`src/rtl/seq_shift_add_multiplier_if.sv`:
```
// rtl/seq_shift_add_multiplier_if.sv - start/busy/done handshake and operand/result bus of the multiplier
interface seq_shift_add_multiplier_if #(
    parameter int WIDTH = 32
);
    logic               start;
    logic               signed_mode;
    logic [WIDTH-1:0]   multiplicand_in;
    logic [WIDTH-1:0]   multiplier_in;
    logic               busy;
    logic               done;
    logic [2*WIDTH-1:0] product;

    modport master (
        output start, signed_mode, multiplicand_in, multiplier_in,
        input  busy, done, product
    );

    modport slave (
        input  start, signed_mode, multiplicand_in, multiplier_in,
        output busy, done, product
    );
endinterface

```
`src/rtl/seq_shift_add_multiplier.sv`:
```
// rtl/seq_shift_add_multiplier.sv - sequential shift-add multiplier, one partial product per cycle
module seq_shift_add_multiplier #(
    parameter int WIDTH     = 32,
    parameter bit SIGNED_EN = 1'b1
) (
    input  logic                        clk,
    input  logic                        rst,
    seq_shift_add_multiplier_if.slave   bus
);
    localparam int CW = $clog2(WIDTH + 1);

    typedef enum logic [1:0] {S_IDLE, S_RUN, S_FIX, S_DONE} state_t;

    state_t             state_q, state_d;
    logic [WIDTH-1:0]   mcand_q, mcand_d;
    logic [2*WIDTH:0]   work_q, work_d;
    logic [CW-1:0]      cnt_q, cnt_d;
    logic               neg_q, neg_d;
    logic [2*WIDTH-1:0] product_q, product_d;

    logic               sgn;
    logic [WIDTH-1:0]   mcand_mag, mplier_mag;
    logic [WIDTH:0]     sum;
    logic [2*WIDTH-1:0] mag;

    always_ff @(posedge clk or negedge rst) begin
        if (!rst) begin
            state_q   <= S_IDLE;
            mcand_q   <= '0;
            work_q    <= '0;
            cnt_q     <= '0;
            neg_q     <= 1'b0;
            product_q <= '0;
        end else begin
            state_q   <= state_d;
            mcand_q   <= mcand_d;
            work_q    <= work_d;
            cnt_q     <= cnt_d;
            neg_q     <= neg_d;
            product_q <= product_d;
        end
    end

    always_comb begin
        sgn        = bus.signed_mode & SIGNED_EN;
        // Magnitude of the most negative value wraps to itself, which is correct as unsigned.
        mcand_mag  = (sgn && bus.multiplicand_in[WIDTH-1]) ? -bus.multiplicand_in : bus.multiplicand_in;
        mplier_mag = (sgn && bus.multiplier_in[WIDTH-1])   ? -bus.multiplier_in   : bus.multiplier_in;
        sum        = work_q[2*WIDTH:WIDTH] + (work_q[0] ? {1'b0, mcand_q} : {(WIDTH+1){1'b0}});
        mag        = work_q[2*WIDTH-1:0];

        state_d   = state_q;
        mcand_d   = mcand_q;
        work_d    = work_q;
        cnt_d     = cnt_q;
        neg_d     = neg_q;
        product_d = product_q;

        case (state_q)
            S_IDLE: begin
                if (bus.start) begin
                    mcand_d = mcand_mag;
                    work_d  = {{(WIDTH+1){1'b0}}, mplier_mag};
                    cnt_d   = '0;
                    neg_d   = sgn & (bus.multiplicand_in[WIDTH-1] ^ bus.multiplier_in[WIDTH-1]);
                    state_d = S_RUN;
                end
            end
            S_RUN: begin
                if (cnt_q == CW'(WIDTH)) begin
                    state_d = S_FIX;
                end else begin
                    work_d = {1'b0, sum, work_q[WIDTH-1:1]};
                    cnt_d  = cnt_q + 1'b1;
                end
            end
            S_FIX: begin
                // The visible product changes only here, so it holds the old result during RUN.
                product_d = neg_q ? -mag : mag;
                state_d   = S_DONE;
            end
            S_DONE: begin
                state_d = S_IDLE;
            end
            default: begin
                state_d = S_IDLE;
            end
        endcase
    end

    assign bus.busy    = (state_q == S_RUN) || (state_q == S_FIX);
    assign bus.done    = (state_q == S_DONE);
    assign bus.product = product_q;
endmodule

```
`src/flat_wrapper.sv`:
```
// flat-port wrapper written by rule: the top's interface ports become plain ports
module seq_shift_add_multiplier_flat 
#(
    parameter int WIDTH     = 32,
    parameter bit SIGNED_EN = 1'b1
)
  (clk, rst, bus_start, bus_signed_mode, bus_multiplicand_in, bus_multiplier_in, bus_busy, bus_done, bus_product);
  seq_shift_add_multiplier_if #(.WIDTH(WIDTH)) bus_i ();
  input  logic clk;
  input  logic rst;
  input wire logic [$bits(bus_i.start)-1:0] bus_start;
  input wire logic [$bits(bus_i.signed_mode)-1:0] bus_signed_mode;
  input wire logic [$bits(bus_i.multiplicand_in)-1:0] bus_multiplicand_in;
  input wire logic [$bits(bus_i.multiplier_in)-1:0] bus_multiplier_in;
  output wire logic [$bits(bus_i.busy)-1:0] bus_busy;
  output wire logic [$bits(bus_i.done)-1:0] bus_done;
  output wire logic [$bits(bus_i.product)-1:0] bus_product;
  assign bus_i.start = bus_start;
  assign bus_i.signed_mode = bus_signed_mode;
  assign bus_i.multiplicand_in = bus_multiplicand_in;
  assign bus_i.multiplier_in = bus_multiplier_in;
  assign bus_busy = bus_i.busy;
  assign bus_done = bus_i.done;
  assign bus_product = bus_i.product;
  seq_shift_add_multiplier #(.WIDTH(WIDTH), .SIGNED_EN(SIGNED_EN)) u_core (.clk(clk), .rst(rst), .bus(bus_i));
endmodule
```
`config.mk`:
```
export PLATFORM = asap7
export DESIGN_NAME = seq_shift_add_multiplier_flat
export DESIGN_NICKNAME = d
export VERILOG_FILES = /design/src/rtl/seq_shift_add_multiplier_if.sv /design/src/rtl/seq_shift_add_multiplier.sv /design/src/flat_wrapper.sv
export SDC_FILE = /design/constraint.sdc
export NUM_CORES = 1
export LEC_CHECK = 0
export BUFFER_PORTS_ARGS = -buffer_cell BUFx2_ASAP7_75t_R
export CORE_ASPECT_RATIO = 1.75
export CORE_MARGIN = 3
export CORE_UTILIZATION = 55
export CORNER = TC
export DETAILED_ROUTE_END_ITERATION = 6
export GPL_ROUTABILITY_DRIVEN = 0
export PLACE_DENSITY_LB_ADDON = 0.25
export SETUP_SLACK_MARGIN = 40.0
export SLEW_MARGIN = 0
export SYNTH_ARGS = -nofsm -noshare
export SYNTH_HDL_FRONTEND = slang
export SYNTH_SLANG_ARGS = --single-unit
export TNS_END_PERCENT = 20
```
`constraint.sdc`:
```
# times in ps, capacitances in fF
create_clock -name clk -period 1025 [get_ports clk]
set_input_delay 102.5 -clock clk [delete_from_list [all_inputs] [get_ports clk]]
set_output_delay 102.5 -clock clk [all_outputs]
set_load 2 [all_outputs]
```
* Yosys cells after proc, flatten, opt, wreduce, memory -nomap -nowiden
Index checks and enable logic that the tools add are counted.
** Word-level totals
- Register bits after elaboration :: 170
** Cells by class
- $add $sub $neg :: 5
- Equality and inequality tests :: 7
- Multiplexer cells :: 13
- Bitwise gates (word level) :: 2
- Reductions and logical operators :: 8
** Operators by type and width (number)
- $mux W65 :: 2
- $pmux W65 S2 :: 1
- $mux W32 :: 3
- $mux W64 :: 1
- $neg A32 Y32 :: 2
- $neg A64 Y64 :: 1
- $add A33 B33 Y33 :: 1
- $mux W6 :: 2
- $pmux W6 S2 :: 1
- $pmux W2 S4 :: 1
- $add A6 B1 Y6 const B :: 1
- $eq A6 B6 Y1 const B :: 1
- $eq A2 B2 Y1 const B :: 2
- $mux W2 :: 2
- $ne A2 B2 Y1 const B :: 2
- $reduce_and A2 Y1 :: 2
- $reduce_and A3 Y1 :: 1
- $eq A2 B1 Y1 const B :: 1
- $logic_and A1 B1 Y1 :: 2
- $logic_not A2 Y1 :: 1
- $ne A2 B1 Y1 const B :: 1
- $reduce_bool A2 Y1 :: 1
- $and A1 B1 Y1 :: 1
- $logic_or A1 B1 Y1 :: 1
- $xor A1 B1 Y1 :: 1

* Longest topological paths before layout
- Word-level depth :: 4
- Depth in mapped cells :: 16
- Depth with buffers taken out :: 11

* Worst setup path before layout
Ideal clock, no wire load.
- Path type :: register -> register
- Start point :: reg u_core.work_q[0]
- End point :: reg u_core.work_q[59]
- Arrival :: 568.5 ps
- Data required time :: 1006.2 ps
- Setup slack :: 437.7 ps
- Cell stages (with the launch flop) :: 17
- Buffers on the path :: 6
- Cell sequence :: DFFASRHQNx1 -> BUFx2 -> BUFx2 -> BUFx2 -> BUFx2 -> BUFx2 -> BUFx2 -> NOR2x1 -> FAx1 -> OR4x1 -> AND4x1 -> AO21x1 -> AO22x1 -> AO21x1 -> AO21x1 -> AND5x1 -> OR4x1
** On the way
- Cells in the longest elaborated chain, start to end :: 4
** Ends and longest elaborated chain
- start: declaration :: RTL line seq_shift_add_multiplier.sv:16 : logic [2*WIDTH:0] work_q, work_d;
- start signal: assignment :: RTL line seq_shift_add_multiplier.sv:37 : work_q <= work_d;
- $mux W32 :: RTL line seq_shift_add_multiplier.sv:49 : sum = work_q[2*WIDTH:WIDTH] + (work_q[0] ? {1'b0, mcand_q} : {(WIDTH+1){1'b0}});
- $add A33 B33 Y33 :: RTL line seq_shift_add_multiplier.sv:49
- $mux W65 :: RTL line seq_shift_add_multiplier.sv:70 : if (cnt_q == CW'(WIDTH)) begin
- $pmux W65 S2 :: RTL line seq_shift_add_multiplier.sv:59 : case (state_q)
No other way between the ends. The select of a mux whose other input is x is not followed.
A chain may end at the register's enable or synchronous reset.

* Worst setup path after layout
Same ends and word-level chain as after synthesis.

==> impl_results.md <==
* Peak Freq at around 1.8 GHz
* CTS-repair resized insts at 0
* CP Max Fanout at approximately 110
* P_leak at about 150 nW
* Most used cell along the critical path: AO21x1
* Syn Inst Count at approximately 1600
* Worst reg2reg startpoint: u_core.work_q[0]
* H-tree Lvls at 4
* Crit-path slowest cell: DFFASRHQNx1
* WL/cell at approximately 2.5 um
* Worst Tran Pin Value at 293 ps
* Die height at 31.3 um
* Die area at about 640 um^2
* R2R setup slack at ~470 ps
* PortBufs at 133
* Post-layout nets at approximately 1800
* Total Power at 1.85 mW
* Minimum clock period after layout at 556 ps
* Clock tree root buffer cell: BUFx8
* Post-CTS setup repair buffer count at 0
* Critical Path End Type: flop
* Sink Count at 169
* Cell Pwr Density at a little over 8000 nW/um^2
* Worst slew margin at 8.47%
* Pre-Repair DR Iteration Count at 4
* Vias at 15073
* Worst-Skew Late Latency at 88 ps
* Std cell rows at 92
* PnR worst setup slack at 469 ps
* Boundary Pins at 134
* Clock-pin slew on the worst setup and hold paths at 16 ps
* Average instance area after synthesis at 0.129 um^2
* CP Cell Sequence: BUFx6f > OR3x1 > INVx1 > FAx1 > OR4x1 > AND4x1 > AO21x1 > AO22x1 > AO21x1 > AO21x1 > AND5x1 > OR4x1
* Sum Neg Setup Slack at 0 ps
* Vias in the first global route at approximately 14000
* Setup WS pre-CTS at 494 ps
* CP max stage delay at 60 ps
* Yosys reg bits at 169
* CTS buffer count at 17
* Final ANT Viol Nets at 0
* Die Wd at 20.5 um
* Outcome: finished clean
* Worst hold-check path type: primary input to asynchronous set/reset pin
* Critical path start-end classification: flop to flop
* Max-cap violations at 0
* Via/cell ratio at 7.64
* Antenna Diode Count at 0
* Startpoint Class: flop
* Initial Util at 56.4%
* Clk_skew at 14.8 ps
* Mapped cell area at a little over 200 um^2
* Total track usage at a little under a tenth
* Final core utilization at 62.6%
* FF-to-FF End: u_core.work_q[59]
* Placeable Area at between 300 and 400 um^2
* Gr ovfl total at 0
* VDD IR max at ~2800 uV
* DP Area at 216 um^2
* Cell area after layout at 224 um^2
* Final wirelength at around 5000 um
* Hold Violations, Final at 0
* Final setup vio count at 0
* Arr. time, crit path at 627 ps
* Seq/Total Area, Yosys at 31.7%
* Post-synthesis cell type count at 38
* Bufs on Longest Clock Path at 2
* Area growth syn-to-layout at 11.0%
* Post-route DRC at 0
* Post-route clock period utilization at about 54%
* Critical Path RT at 1095 ps
* Global-route wire length before repair at 7470 um
* Buf/Inv on CP at 2
* Critical path's top delay family: simple AND/OR/NAND/NOR gates
* Yosys warnings at 1
* Cts hold-fix bufs at 0
* Worst R2R Path Depth at 12
* Largest net degree at the start of global routing at between 100 and 150
* Hpwl dp at 3840 um
* Share of cells above drive strength 1 at 34.9%
* Fin. max-slew vios at 0
* RSZ-0062 raised after global routing: false
* TritonCTS clock tree: built
* Ys async rst share at 100%
* Top FF cell, synth: DFFASRHQNx1
* Starting DRT DRC Count at 375
==> per-stage QoR <==
stage | std cells | hold slack (ps)
6_report | 1973 | 25.9
5_1_grt | 1973 | 36.4
4_1_cts | 1973 | 37.5
3_5_place_dp | 1941 | 69.7
3_3_place_gp | 1941 | 70.0
2_1_floorplan | 1739 | 61.6
==> report_power, final <==
part           internal (mW)  leakage (nW)  total (mW)  switching, mW
clock network          0.121          10.8       0.221         0.0993
logic                  0.594           113        1.15          0.554
registers              0.334          29.5       0.481          0.147
total                   1.05           154        1.85          0.801
==> cell families after synthesis <==
group                      share of synthesized area, %
and+or+nand+nor                                    24.4
other                                            0.0217
adders and majority gates                          1.01
xor gates and xnor gates                           11.5
DFF                                                31.7
buffers and inverters                              7.33
AOI/OAI and AO/OA                                  24.0
==> per-layer routing <==
| layer | routed length, um | global-route usage (%) | up-vias |
|---|---|---|---|
| M7 | 0 | 0 | - |
| M6 | 0 | 0 | 0 |
| M5 | 211 | 3.06 | 2 |
| M4 | 549 | 2.71 | 94 |
| M3 | 2650 | 20.5 | 935 |
| M2 | 1540 | 17.7 | 8364 |
| M1 | - | - | 5678 |
==> Yosys cell counts, drive strengths merged (26+ instances only) <==
cell type	count	area, um^2
OR2	46	4.02
OR4	26	2.65
NAND2	74	6.47
AND4	38	3.88
INV	130	5.69
OR3	105	9.19
AO21	175	15.3
XOR2	47	7.54
DFFASRHQN	169	64.1
NOR2	52	4.55
OAI21	47	5.48
XNOR2	98	15.7
OA21	108	11.0
AND3	75	6.56
AND2	90	7.87
BUF	125	9.11
==> placed cells by master (no fill, tap or decap), types with 25 or more instances in the layout <==
cell type    count
DFFASRHQNx1    169
TIEHIx1        169
NAND2x1         74
OAI21x1         47
AND4x1          38
OA211x2         25
OR3x1          105
AND3x1          75
BUFx2          132
OR4x1           26
AOI21x1         25
OR2x2           46
XNOR2x2         98
OA21x2         108
XOR2x2          47
NOR2x1          52
AO21x1         175
AND2x2          90
INVx1          130
==> layout make-up <==
cell class,instances,area (um^2)
repair buffers,143,10.7
well taps,184,5.37
clock buffers,17,5.31
inverters,130,5.69
clock inverters,15,2.61
fillers,1968,134
flip-flops and latches,169,64.1
multi-input cells,1146,123
tie cells,169,7.39
==> state kept, by name, summed over array words and instances, names as in the netlist <==
name                flops
u_core.neg_q            1
u_core.cnt_q            6
u_core.bus.product     64
u_core.state_q          2
u_core.mcand_q         32
u_core.work_q          64
==> worst max-delay path by stage <==
stage	startpoint	to	slack, ps	cells past startpoint
after CTS	u_core.work_q[0]	u_core.bus.product[63]	486	9
after floorplan	u_core.work_q[0]	u_core.work_q[59]	438	16
after global placement	bus_multiplicand_in[3]	u_core.mcand_q[30]	497	9
final	u_core.work_q[0]	u_core.work_q[59]	469	12
after detailed placement	bus_multiplicand_in[3]	u_core.mcand_q[30]	494	9
after global routing	u_core.work_q[0]	u_core.work_q[59]	468	12
No activity file was read; power rests on OpenSTA's default activity.
